[src/rtl/wb_arbiter_if.sv]
// Write-back arbiter bus: two write-back requesters, load issue tracking,
// decode hazard query and the register-file write port.
interface wb_arbiter_if #(
   parameter int ADDR_WIDTH = 5,
   parameter int DATA_WIDTH = 32
);
   logic                      ALU_VALID;
   logic [ADDR_WIDTH-1:0]     ALU_RD;
   logic [DATA_WIDTH-1:0]     ALU_DATA;
   logic                      ALU_READY;
   logic                      MEM_VALID;
   logic [ADDR_WIDTH-1:0]     MEM_RD;
   logic [DATA_WIDTH-1:0]     MEM_DATA;
   logic                      MEM_READY;
   logic                      ISSUE_VALID;
   logic [ADDR_WIDTH-1:0]     ISSUE_RD;
   logic [ADDR_WIDTH-1:0]     RS1_SEL;
   logic [ADDR_WIDTH-1:0]     RS2_SEL;
   logic                      HAZARD;
   logic                      WEN;
   logic [ADDR_WIDTH-1:0]     RD_SEL;
   logic [DATA_WIDTH-1:0]     WB_DATA;
   logic [2**ADDR_WIDTH-1:0]  PENDING;

   modport slave (
      input  ALU_VALID, ALU_RD, ALU_DATA, MEM_VALID, MEM_RD, MEM_DATA,
             ISSUE_VALID, ISSUE_RD, RS1_SEL, RS2_SEL,
      output ALU_READY, MEM_READY, HAZARD, WEN, RD_SEL, WB_DATA, PENDING
   );

   modport master (
      output ALU_VALID, ALU_RD, ALU_DATA, MEM_VALID, MEM_RD, MEM_DATA,
             ISSUE_VALID, ISSUE_RD, RS1_SEL, RS2_SEL,
      input  ALU_READY, MEM_READY, HAZARD, WEN, RD_SEL, WB_DATA, PENDING
   );
endinterface

[src/rtl/wb_arbiter.sv]
// Write-back arbiter: picks ALU or load result for the single register-file
// write port, tracks outstanding loads and flags decode-stage hazards.
//
// state     | meaning
// GRANT_ALU | last transfer went to the ALU; MEM wins the next contention
// GRANT_MEM | last transfer went to MEM (also reset); ALU wins next contention
module wb_arbiter #(
   parameter int ADDR_WIDTH   = 5,
   parameter int DATA_WIDTH   = 32,
   parameter int MEM_PRIORITY = 0
) (
   input logic          CLK,
   input logic          RESET,
   wb_arbiter_if.slave  bus
);
   localparam int NREG = 2**ADDR_WIDTH;

   typedef enum logic {GRANT_ALU = 1'b0, GRANT_MEM = 1'b1} grant_t;

   grant_t                 last_grant, last_grant_nxt;
   logic                   alu_ready, mem_ready;
   logic                   wen_q;
   logic [ADDR_WIDTH-1:0]  rd_sel_q;
   logic [DATA_WIDTH-1:0]  wb_data_q;
   logic [NREG-1:0]        pending_q, pending_nxt;
   logic                   hz1, hz2;

   always_ff @(posedge CLK or negedge RESET) begin
      if (!RESET) last_grant <= GRANT_MEM;
      else        last_grant <= last_grant_nxt;
   end

   // READY already implies VALID, so READY doubles as the transfer strobe.
   always_comb begin
      alu_ready      = 1'b0;
      mem_ready      = 1'b0;
      last_grant_nxt = last_grant;
      if (RESET) begin
         if (bus.ALU_VALID && bus.MEM_VALID) begin
            if (MEM_PRIORITY != 0 || last_grant == GRANT_ALU) mem_ready = 1'b1;
            else                                               alu_ready = 1'b1;
         end else begin
            alu_ready = bus.ALU_VALID;
            mem_ready = bus.MEM_VALID;
         end
      end
      if (alu_ready)      last_grant_nxt = GRANT_ALU;
      else if (mem_ready) last_grant_nxt = GRANT_MEM;
   end

   always_ff @(posedge CLK or negedge RESET) begin
      if (!RESET) begin
         wen_q     <= 1'b0;
         rd_sel_q  <= '0;
         wb_data_q <= '0;
      end else if (alu_ready) begin
         wen_q     <= |bus.ALU_RD;
         rd_sel_q  <= bus.ALU_RD;
         wb_data_q <= bus.ALU_DATA;
      end else if (mem_ready) begin
         wen_q     <= |bus.MEM_RD;
         rd_sel_q  <= bus.MEM_RD;
         wb_data_q <= bus.MEM_DATA;
      end else begin
         wen_q     <= 1'b0;
      end
   end

   // Issue is applied after the load clear so a same-edge set wins.
   always_comb begin
      pending_nxt = pending_q;
      if (mem_ready) pending_nxt[bus.MEM_RD] = 1'b0;
      if (bus.ISSUE_VALID && (bus.ISSUE_RD != '0)) pending_nxt[bus.ISSUE_RD] = 1'b1;
      pending_nxt[0] = 1'b0;
   end

   always_ff @(posedge CLK or negedge RESET) begin
      if (!RESET) pending_q <= '0;
      else        pending_q <= pending_nxt;
   end

   assign hz1 = (bus.RS1_SEL != '0) &&
                (pending_q[bus.RS1_SEL] || (wen_q && rd_sel_q == bus.RS1_SEL));
   assign hz2 = (bus.RS2_SEL != '0) &&
                (pending_q[bus.RS2_SEL] || (wen_q && rd_sel_q == bus.RS2_SEL));

   assign bus.ALU_READY = alu_ready;
   assign bus.MEM_READY = mem_ready;
   assign bus.HAZARD    = hz1 || hz2;
   assign bus.WEN       = wen_q;
   assign bus.RD_SEL    = rd_sel_q;
   assign bus.WB_DATA   = wb_data_q;
   assign bus.PENDING   = pending_q;
endmodule

[src/flat_wrapper.sv]
// flat-port wrapper written by rule: the top's interface ports become plain ports
module wb_arbiter_flat 
#(
   parameter int ADDR_WIDTH   = 5,
   parameter int DATA_WIDTH   = 32,
   parameter int MEM_PRIORITY = 0
)
  (CLK, RESET, bus_ALU_VALID, bus_ALU_RD, bus_ALU_DATA, bus_MEM_VALID, bus_MEM_RD, bus_MEM_DATA, bus_ISSUE_VALID, bus_ISSUE_RD, bus_RS1_SEL, bus_RS2_SEL, bus_ALU_READY, bus_MEM_READY, bus_HAZARD, bus_WEN, bus_RD_SEL, bus_WB_DATA, bus_PENDING);
  wb_arbiter_if #(.ADDR_WIDTH(ADDR_WIDTH), .DATA_WIDTH(DATA_WIDTH)) bus_i ();
  input logic CLK;
  input logic RESET;
  input wire logic [$bits(bus_i.ALU_VALID)-1:0] bus_ALU_VALID;
  input wire logic [$bits(bus_i.ALU_RD)-1:0] bus_ALU_RD;
  input wire logic [$bits(bus_i.ALU_DATA)-1:0] bus_ALU_DATA;
  input wire logic [$bits(bus_i.MEM_VALID)-1:0] bus_MEM_VALID;
  input wire logic [$bits(bus_i.MEM_RD)-1:0] bus_MEM_RD;
  input wire logic [$bits(bus_i.MEM_DATA)-1:0] bus_MEM_DATA;
  input wire logic [$bits(bus_i.ISSUE_VALID)-1:0] bus_ISSUE_VALID;
  input wire logic [$bits(bus_i.ISSUE_RD)-1:0] bus_ISSUE_RD;
  input wire logic [$bits(bus_i.RS1_SEL)-1:0] bus_RS1_SEL;
  input wire logic [$bits(bus_i.RS2_SEL)-1:0] bus_RS2_SEL;
  output wire logic [$bits(bus_i.ALU_READY)-1:0] bus_ALU_READY;
  output wire logic [$bits(bus_i.MEM_READY)-1:0] bus_MEM_READY;
  output wire logic [$bits(bus_i.HAZARD)-1:0] bus_HAZARD;
  output wire logic [$bits(bus_i.WEN)-1:0] bus_WEN;
  output wire logic [$bits(bus_i.RD_SEL)-1:0] bus_RD_SEL;
  output wire logic [$bits(bus_i.WB_DATA)-1:0] bus_WB_DATA;
  output wire logic [$bits(bus_i.PENDING)-1:0] bus_PENDING;
  assign bus_i.ALU_VALID = bus_ALU_VALID;
  assign bus_i.ALU_RD = bus_ALU_RD;
  assign bus_i.ALU_DATA = bus_ALU_DATA;
  assign bus_i.MEM_VALID = bus_MEM_VALID;
  assign bus_i.MEM_RD = bus_MEM_RD;
  assign bus_i.MEM_DATA = bus_MEM_DATA;
  assign bus_i.ISSUE_VALID = bus_ISSUE_VALID;
  assign bus_i.ISSUE_RD = bus_ISSUE_RD;
  assign bus_i.RS1_SEL = bus_RS1_SEL;
  assign bus_i.RS2_SEL = bus_RS2_SEL;
  assign bus_ALU_READY = bus_i.ALU_READY;
  assign bus_MEM_READY = bus_i.MEM_READY;
  assign bus_HAZARD = bus_i.HAZARD;
  assign bus_WEN = bus_i.WEN;
  assign bus_RD_SEL = bus_i.RD_SEL;
  assign bus_WB_DATA = bus_i.WB_DATA;
  assign bus_PENDING = bus_i.PENDING;
  wb_arbiter #(.ADDR_WIDTH(ADDR_WIDTH), .DATA_WIDTH(DATA_WIDTH), .MEM_PRIORITY(MEM_PRIORITY)) u_core (.CLK(CLK), .RESET(RESET), .bus(bus_i));
endmodule
[config.mk]
export PLATFORM = asap7
export DESIGN_NAME = wb_arbiter_flat
export DESIGN_NICKNAME = d
export VERILOG_FILES = /design/src/rtl/wb_arbiter_if.sv /design/src/rtl/wb_arbiter.sv /design/src/flat_wrapper.sv
export SDC_FILE = /design/constraint.sdc
export NUM_CORES = 1
export LEC_CHECK = 0
export BUFFER_PORTS_ARGS = -buffer_cell BUFx2_ASAP7_75t_R
export CORE_MARGIN = 1
export CORE_UTILIZATION = 40
export CORNER = TC
export CTS_CLUSTER_SIZE = 20
export DETAILED_ROUTE_END_ITERATION = 16
export PLACE_DENSITY = 0.62
export SYNTH_ARGS = -nofsm -noshare
export SYNTH_HDL_FRONTEND = slang
export SYNTH_SLANG_ARGS = --single-unit
[constraint.sdc]
# times in ps, capacitances in fF
create_clock -name CLK -period 460 [get_ports CLK]
set_clock_uncertainty 10 [all_clocks]
set_input_delay 92 -clock CLK [delete_from_list [all_inputs] [get_ports CLK]]
set_output_delay 92 -clock CLK [all_outputs]
set_load 1 [all_outputs]
* After elaboration in Yosys (flattened, before gate mapping) *
Cells that the tools add are included.

cells by class
  $lt $le $gt $ge = 6
  eq/ne operators = 2
  multiplexer cells = 24
  bitwise gates (word level) = 3
  reductions and logical operators = 17

operators with widths
  cell                number
  $mux 32             4
  $and 32x32->32      1
  $not 32->32         1
  $or 32x32->32       1
  $lt 5x6->1 const B  4
  $reduce_bool 5->1   3
  $mux 1              14
  $bmux 1 s5          2
  $demux 1 s5         2
  $eq 5x5->1          2
  $ge 5x1->1 const B  2
  $mux 5              2
  $reduce_or 5->1     2
  $logic_and 1x1->1   8
  $logic_or 1x1->1    3
  $reduce_bool 2->1   1

word-level totals
  register bits = 70
  input bits = 94
  output and inout bits = 73
  word-level logic and storage cells = 57

* Logic depth before layout (Yosys ltp) *
Gate-level depths: netlist (run 1).

  depth after elaboration = 9
  depth in mapped cells = 7
  depth with buffers taken out = 6

* Worst setup path before layout (run 1) *
OpenSTA, ideal clock, no wires.

  kind = input to output
  start = input port bus_RS2_SEL[1]
  end = output port bus_HAZARD
  data arrival time = 281.8 ps
  required time = 358.0 ps
  slack = 76.2 ps
  stages on the path = 7
  buffers on the path = 1
  path through = BUFx6f -> NAND2x1 -> OA211x2 -> OR3x1 -> OA211x2 -> OR4x1 -> AO32x1

between the ends
  longest elaborated chain between the ends = 5
  elaborated cells between the ends (all ways) = 8
  those cells by class = 1 x eq/ne; 2 x mux; 5 x reduce/logical

ends and longest elaborated chain
  item                                                               line                source
  start, declared                                                    flat_wrapper.sv:21  input wire logic [$bits(bus_i.RS2_SEL)-1:0] bus_RS2_SEL;
  $bmux 1 s5 or $eq 5x5->1 (tied branches)                           wb_arbiter.sv:85    (pending_q[bus.RS2_SEL] || (wen_q && rd_sel_q == bus.RS2_SEL));
  $mux 1 (implied by the code) or $logic_and 1x1->1 (tied branches)  wb_arbiter.sv:85
  $logic_or 1x1->1                                                   wb_arbiter.sv:85
  $logic_and 1x1->1 *                                                wb_arbiter.sv:84    assign hz2 = (bus.RS2_SEL != '0) &&
  $logic_or 1x1->1 *                                                 wb_arbiter.sv:89    assign bus.HAZARD = hz1 || hz2;
  end, declared                                                      flat_wrapper.sv:24  output wire logic [$bits(bus_i.HAZARD)-1:0] bus_HAZARD;

Every way passes the cells marked *; elsewhere a longest branch is shown, timed or not. The select of a mux whose other input is x is not followed.

* Final worst setup path (run 1) *
Same ends and word-level chain as after synthesis.

==> results.yml, run 1 <==
synth:
  ys_ff_latch: 70
  synthTopCellsByArea: "DFFASRHQNx1 39%, OA211x2 11%, NAND2x1 9.9%"
  yosysTopAreaCellShare_pct: 39.5
  async_flop_share_pct: 100
  synth_common_cells: "125 x INVx1, 76 x NAND2x1, 70 x DFFASRHQNx1"
  yosysWarningCount: 1
  yosysMostFrequentCell: "INVx1"
  synth_top_area_cell: "DFFASRHQNx1"
  synth_flop_cell: "DFFASRHQNx1"
  synth-seq-area-share_pct: 39.5
  syn_area_per_cell_sq_um: 0.125
  synth_area_sq_um: 67.2
  synthCells: 539
  synth_cell_types: 25
global_routing:
  grt_overflow: 0
  grt_pass1_vias: 5646
  grt_max_degree: 41
  grt_util_all_layers_pct: 9.67
  grt_first_pass_wirelength_microns: 2780
pwr:
  vdd_drop_max_mv: 1.53
  switchingPower_mw: 0.191
  p_per_area_mw_per_mm2: 6280
  leakage_nw: 58.0
  clockPowerShare_pct: 21.3
  comb_power_share_pct: 36.1
  p_int_mw: 0.346
  p_sw_share_pct: 35.5
  seq_power_share_pct: 42.5
sta:
  grt_setup_unrepaired: "false"
  whs_ps: 45.6
  fin_crit_ps: 452
  tightest_slew_ps: 174
  setup_viol: 0
  relSlewSlack_pct: 45.6
  hold_viol_final: 0
  tns_ps: 0
  timing.fmax_ghz: 2.21
  finalCritPeriodShare_pct: 98.4
  drv_slew: 0
clock_network:
  cts.clk_slew.worst_paths_ps: 23
  clk_latency_ps: 63
  ctsRootBufferMaster: "BUFx4"
  cts_hold_buf: 0
  clock-sinks: 70
  htree_levels: 3
  cts_tree: "done"
  clockBufferDepth: 2
  cts-resized-gates: 0
  cts_made_buffers: 9
  post-cts-setup-buffers: 0
placed_design:
  io_buffers: 165
  gp_congestion: 0.585
  dp.final_hpwl_microns: 1450
floorplan:
  die_area_sq_um: 224
  die_w_microns: 15.0
  die_h_microns: 15.0
  ios: 167
  coreArea_sq_um: 164
  start_util_pct: 41.0
  fp-row-count: 47
layout:
  synthToLayoutAreaGrowth_pct: 27.2
  layout-drive-gt1-share_pct: 37.4
  fill_cells: 981
  n_antenna_cell: 0
  nets: 862
run:
  maxCapViolCount: 0
route:
  dr.pass1.iters: 4
  initialDrtViolationCount: 200
  ant_nets: 0
  drc_errors: 0
  wl_per_cell_microns: 2.03
  num_vias: 5788
  finalWirelength_microns: 1750
  via_per_inst: 6.68
critical_path:
  cp_slowest_cell: "BUFx2"
  crit_buf_inv: 3
  cpPeakStageDelay_ps: 46
  startpoint_type: "input port"
  path_cells: "BUFx2, INVx1, OA211x2, OA21x2, OA21x2, OR4x1, AO32x1, BUFx2"
  critPathMaxFanout: 22
  crit_type: "input port to output pin"
  required_ps: 358
  worst_setup_path_end_kind: "output pin"
  cp_top_family: "compound AO/OA/AOI/OAI gates"
  crit_arrival_ps: 350
status:
  status: "complete, no violations"
min_path:
  hold_class: "input port to flop"
worst register-to-register path, stage by stage (launching register included):
cell         delay [ps]
DFFASRHQNx1          70
AO21x2               34
BUFx3                60
NAND2x1              23
OA211x2              42
AOI21x1              14
logic make-up after synthesis:
group	count (synthesis)	share of synthesized area, %
AO/OA/AOI/OAI	179	29.8
buffers and inverters	151	11.2
AND/OR/NAND/NOR	127	17.0
flip-flops	70	39.5
XOR/XNOR	10	2.39
other	2	0.130
power by group through the flow:
stage	combinational (mW)	sequential (mW)	clock (mW)
CTS	0.195	0.228	0.116
finish	0.194	0.228	0.114
global route	0.205	0.230	0.122
detailed placement	0.195	0.233	0
floorplan	0.128	0.227	0
global placement	0.193	0.232	0
flip-flops by register name, summed over array words and instances, names as in the netlist:
signal,cells
u_core.bus.PENDING,31
u_core.bus.RD_SEL,5
u_core.bus.WB_DATA,32
u_core.bus.WEN,1
u_core.last_grant,1
cells in the final DEF (no fill, tap or decap), types with 11 or more instances in the layout:
cell / instances
BUFx2: 165
INVx1: 125
NAND2x1: 76
DFFASRHQNx1: 70
TIEHIx1: 70
OA211x2: 65
AOI21x1: 33
AO21x1: 31
OAI21x1: 24
AND3x1: 21
OA21x2: 16
OR4x1: 11
through the flow:
stage	util [%]	setup WS, ps	cells	total power [mW]	cell area, sq um
2_1_floorplan	-	76.2	608	0.354	70.2
3_3_place_gp	51.2	14.3	851	0.425	83.9
3_5_place_dp	51.2	12.2	851	0.428	83.9
4_1_cts	52.2	12.0	866	0.539	85.5
5_1_grt	52.2	2.66	866	0.558	85.5
6_report	52.2	7.53	866	0.537	85.5
layer usage:
layer | up-vias | track usage, % | routed length, microns
M1 | 2187 | - | -
M2 | 3038 | 20.6 | 600
M3 | 441 | 18.3 | 819
M4 | 122 | 3.81 | 194
M5 | 0 | 5.04 | 139
M6 | 0 | 0 | 0
M7 | - | 0 | 0
worst paths after layout:
path | end | slack [ps] | startpoint | cells after the start
setup / recovery | bus_HAZARD | 8 | bus_RS2_SEL[1] | 8
hold / removal | u_core.bus.RD_SEL[0] | 46 | bus_ALU_RD[0] | 2
setup reg to reg | u_core.bus.WB_DATA[9] | 189 | u_core.last_grant | 5
hold reg to reg | u_core.bus.WB_DATA[29] | 47 | u_core.bus.WB_DATA[29] | 1
max in group asynchronous | u_core.last_grant | 332 | RESET | 2
min in group asynchronous | u_core.bus.PENDING[31] | 55 | RESET | 2
layout make-up:
class                           instances  area (sq um)  share of cell area, %
Tap cell                               94          2.74                   3.21
Multi-Input combinational cell        316          33.1                   38.7
Clock buffer                           10          1.12                   1.31
Tie cell                               71          3.11                   3.63
Timing Repair Buffer                  175          13.0                   15.2
Sequential cell                        70          26.5                   31.1
Inverter                              125          5.47                   6.40
Clock inverter                          5         0.408                  0.478
Power figures use the tool's default switching activity.
==> run 2: changes to the inputs <==
Settings changed: CORE_UTILIZATION 40 to 44, PLACE_DENSITY 0.62 to 0.67, SLEW_MARGIN from default to 20.
==> results.yml, run 2 (synthesis gave the netlist of run 1 again) <==
route:
  initialDrtViolationCount: 136
  finalWirelength_microns: 1710
  num_vias: 5747
  ant_nets: 0
  drc_errors: 0
  dr_wl_m4_microns: 183
  wl_per_cell_microns: 1.98
  wl_m2_microns: 575
  dr.pass1.iters: 4
  via_per_inst: 6.67
  route.m3.wl_microns: 820
pwr:
  p_sw_share_pct: 33.1
  comb_power_share_pct: 34.4
  p_int_mw: 0.377
  seq_power_share_pct: 40.4
  p_per_area_mw_per_mm2: 6560
  clockPowerShare_pct: 25.2
  leakage_nw: 58.8
  vdd_drop_max_mv: 1.73
  switchingPower_mw: 0.187
  power_mw: 0.564
layout:
  synthToLayoutAreaGrowth_pct: 27.8
  seq_area_sq_um: 26.5
  layout_commonest_cell: "BUFx2"
  fin_util_pct: 57.4
  layout_common_cells: "166 x BUFx2, 125 x INVx1, 76 x NAND2x1"
  fill_cells: 876
  largest_register_ffs: 32
  instances_no_fill: 862
  n_antenna_cell: 0
  layout-drive-gt1-share_pct: 37.4
  nets: 861
  design_area_sq_um: 85.9
  multi_input_area_sq_um: 33.1
critical_path:
  cp.depth: 8
  crit_type: "input port to output pin"
  cp_top_family: "compound AO/OA/AOI/OAI gates"
  startpoint_type: "input port"
  setup.worst_path.end: "bus_HAZARD"
  crit_arrival_ps: 352
  path_cells: "BUFx2, INVx1, OA211x2, OA21x2, OA21x2, OR4x1, AO32x1, BUFx2"
  cpPeakStageDelay_ps: 47
  rrSetupSlack_ps: 191
  critPathMaxFanout: 22
  r2r_start: "u_core.last_grant"
  r2r_cells: 5
  required_ps: 358
  worst_setup_path_end_kind: "output pin"
  r2r-end: "u_core.bus.WB_DATA[1]"
  crit_buf_inv: 3
  startpoint: "bus_RS2_SEL[1]"
  cp_slowest_cell: "BUFx2"
global_routing:
  grt_max_degree: 65
  grt_pass1_vias: 5623
  grt_util_all_layers_pct: 10.2
  grt_overflow: 0
  grt_first_pass_wirelength_microns: 2680
placed_design:
  placed_area_sq_um: 83.8
  dp.final_hpwl_microns: 1400
  io_buffers: 165
  placed_cells: 846
  gp_congestion: 0.595
  dp_slack_ps: 10.6
sta:
  fin_crit_ps: 454
  tightest_slew_ps: 175
  relSlewSlack_pct: 45.3
  finalCritPeriodShare_pct: 98.7
  whs_ps: 46.8
  setup_viol: 0
  hold_viol_final: 0
  drv_slew: 0
  timing.final.ws_setup_ps: 6.16
  tns_ps: 0
  grt_setup_unrepaired: "false"
  timing.fmax_ghz: 2.20
clock_network:
  cts_tree: "done"
  cts_made_buffers: 9
  clk_latency_ps: 62
  post-cts-setup-buffers: 0
  clock-sinks: 70
  cts-resized-gates: 0
  cts_hold_buf: 0
  htree_levels: 3
  clockBufferDepth: 2
  ctsRootBufferMaster: "BUFx4"
  cts.clk_slew.worst_paths_ps: 21
floorplan:
  die_area_sq_um: 206
  coreArea_sq_um: 150
  start_util_pct: 44.9
  die_w_microns: 14.4
  fp-row-count: 45
  ios: 167
  die_h_microns: 14.4
run:
  maxCapViolCount: 0
status:
  status: "complete, no violations"
min_path:
  hold_class: "input port to flop"
==> run 2: changes by cell type in the layout (fill, tap and decap cells not counted), sizes merged <==
cell,before,now
BUF,185,189
INV,130,126
==> run 2: power by group through the flow <==
stage,clock [mW],combinational (mW),sequential [mW]
after floorplan,0,0.128,0.227
after global placement,0,0.192,0.232
after detailed placement,0,0.194,0.232
after CTS,0.143,0.195,0.228
after global routing,0.149,0.205,0.230
final,0.142,0.194,0.228
==> run 2: cell type report <==
type	instances	share of cell area [%]
multi-input cells	316	38.5
tie cells	71	3.62
clock buffers	15	2.28
inverters	125	6.37
clock inverters	1	0.0849
well taps	90	3.06
flip-flops and latches	70	30.9
repair buffers	174	15.2
==> run 2: how the worst min path moves through the flow <==
stage	startpoint	endpoint	cells past startpoint
after floorplan	u_core.bus.WB_DATA[0]	u_core.bus.WB_DATA[0]	1
after global placement	u_core.bus.WB_DATA[11]	u_core.bus.WB_DATA[11]	1
after detailed placement	u_core.bus.WB_DATA[3]	u_core.bus.WB_DATA[3]	1
after CTS	bus_ISSUE_VALID	u_core.bus.PENDING[8]	2
after global routing	bus_ISSUE_VALID	u_core.bus.PENDING[8]	2
final	bus_ISSUE_VALID	u_core.bus.PENDING[8]	2
==> run 2: layer usage <==
layer	vias to the layer above	track usage, %	part of all wire (%)
M1	2186	-	-
M7	-	0	0
M3	427	19.9	48
M5	0	5.57	7.4
M4	125	3.50	11
M2	3009	21.0	34
M6	0	0	0
==> run 3: changes to the inputs <==
Settings changed: CELL_PAD_IN_SITES_DETAIL_PLACEMENT from default to 1, CELL_PAD_IN_SITES_GLOBAL_PLACEMENT from default to 2, CORE_UTILIZATION 44 to 35, PLACE_DENSITY 0.67 to 0.84.
==> results.yml, run 3 (synthesis gave the netlist of run 1 again) <==
critical_path:
  r2r_start: "u_core.last_grant"
  r2r_cells: 5
  startpoint_type: "input port"
  rrSetupSlack_ps: 186
  critPathMaxFanout: 22
  crit_arrival_ps: 348
  worst_setup_path_end_kind: "output pin"
  required_ps: 358
  r2r-end: "u_core.bus.WB_DATA[21]"
  crit_type: "input port to output pin"
route:
  dr.pass1.iters: 4
  finalWirelength_microns: 1940
  num_vias: 5800
  drc_errors: 0
  ant_nets: 0
  initialDrtViolationCount: 118
  via_per_inst: 6.63
  wl_per_cell_microns: 2.22
placed_design:
  gp_congestion: 0.558
  io_buffers: 165
  dp.final_hpwl_microns: 1590
  placed_cells: 860
floorplan:
  die_area_sq_um: 251
  die_h_microns: 15.9
  coreArea_sq_um: 190
  start_util_pct: 35.3
  ios: 167
  fp-row-count: 51
  die_w_microns: 15.9
layout:
  n_antenna_cell: 0
  layout-drive-gt1-share_pct: 37.5
  nets: 863
  layout_commonest_cell: "BUFx2"
  synthToLayoutAreaGrowth_pct: 27.7
  instances_no_fill: 875
  layout_common_cells: "165 x BUFx2, 125 x INVx1, 76 x NAND2x1"
  largest_register_ffs: 32
pwr:
  vdd_drop_max_mv: 1.52
  power_mw: 0.549
  leakage_nw: 58.1
  p_per_area_mw_per_mm2: 6400
clock_network:
  cts_made_buffers: 9
  htree_levels: 3
  ctsRootBufferMaster: "BUFx4"
  cts_hold_buf: 0
  clk_latency_ps: 63
  cts-resized-gates: 0
  clock-sinks: 70
  post-cts-setup-buffers: 0
  cts_tree: "done"
  cts.clk_slew.worst_paths_ps: 25
  clockBufferDepth: 2
global_routing:
  grt_util_all_layers_pct: 9.43
  grt_first_pass_wirelength_microns: 2930
  grt_overflow: 0
  grt_pass1_vias: 5837
  grt_max_degree: 52
sta:
  hold_viol_final: 0
  fin_crit_ps: 450
  grt_setup_unrepaired: "false"
  relSlewSlack_pct: 50.2
  finalCritPeriodShare_pct: 97.9
  tightest_slew_ps: 159
  timing.fmax_ghz: 2.22
  drv_slew: 0
  tns_ps: 0
  setup_viol: 0
run:
  maxCapViolCount: 0
min_path:
  hold_class: "input port to async pin"
status:
  status: "complete, no violations"
[run 3: cell count changes in the layout (fill, tap and decap cells not counted), sizes merged]
cell  delta
INV      +3
BUF      -2
[run 3: worst max-delay path, stage by stage]
cell and delay [ps]:
BUFx2 46, INVx1 27, OA211x2 44, OA21x2 24, OA21x2 24, OR4x1 36, AO32x1 31, BUFx2 20
[run 3: per-stage QoR]
step / hold WS, ps / utilization [%] / instance area (sq um) / worst slack (ps)
5_1_grt: 40.4 / 45.1 / 85.8 / 1.22
2_1_floorplan: 46.0 / - / 70.2 / 76.2
3_3_place_gp: 47.6 / 44.2 / 84.1 / 13.7
4_1_cts: 41.1 / 45.1 / 85.8 / 11.8
3_5_place_dp: 48.0 / 44.2 / 84.1 / 12.7
6_report: 41.9 / 45.1 / 85.8 / 9.78
[run 3: area by class of cell]
class | instances | area [sq um]
Clock inverter | 4 | 0.350
Multi-Input combinational cell | 316 | 33.1
Tap cell | 102 | 2.97
Fill cell | 1345 | 105
Tie cell | 71 | 3.11
Clock buffer | 11 | 1.33
Timing Repair Buffer | 176 | 13.0
Sequential cell | 70 | 26.5
Inverter | 125 | 5.47
[run 3: metal layers]
metal | part of all wire [%] | wire length (microns) | GRT usage (%) | up-vias
M7 | 0 | 0 | 0 | -
M2 | 35 | 672 | 18.8 | 3119
M4 | 8.9 | 173 | 3.20 | 125
M3 | 49 | 943 | 19.2 | 367
M6 | 0 | 0 | 0 | 0
M5 | 7.7 | 150 | 4.99 | 0
M1 | - | - | - | 2189
[run 3: worst max-delay path by stage]
stage,from,to,slack [ps],cells after the start
floorplan,bus_RS2_SEL[1],bus_HAZARD,76,7
global route,bus_RS2_SEL[1],bus_HAZARD,1,8
global placement,bus_RS2_SEL[1],bus_HAZARD,14,8
detailed placement,bus_RS2_SEL[1],bus_HAZARD,13,8
finish,bus_RS2_SEL[1],bus_HAZARD,10,8
CTS,bus_RS2_SEL[1],bus_HAZARD,12,8
[run 3: power breakdown]
part	leakage [nW]	switching [mW]	internal, mW
clock	2.10	0.0678	0.0576
sequential	13.3	0.0299	0.199
combinational	42.7	0.0972	0.0983
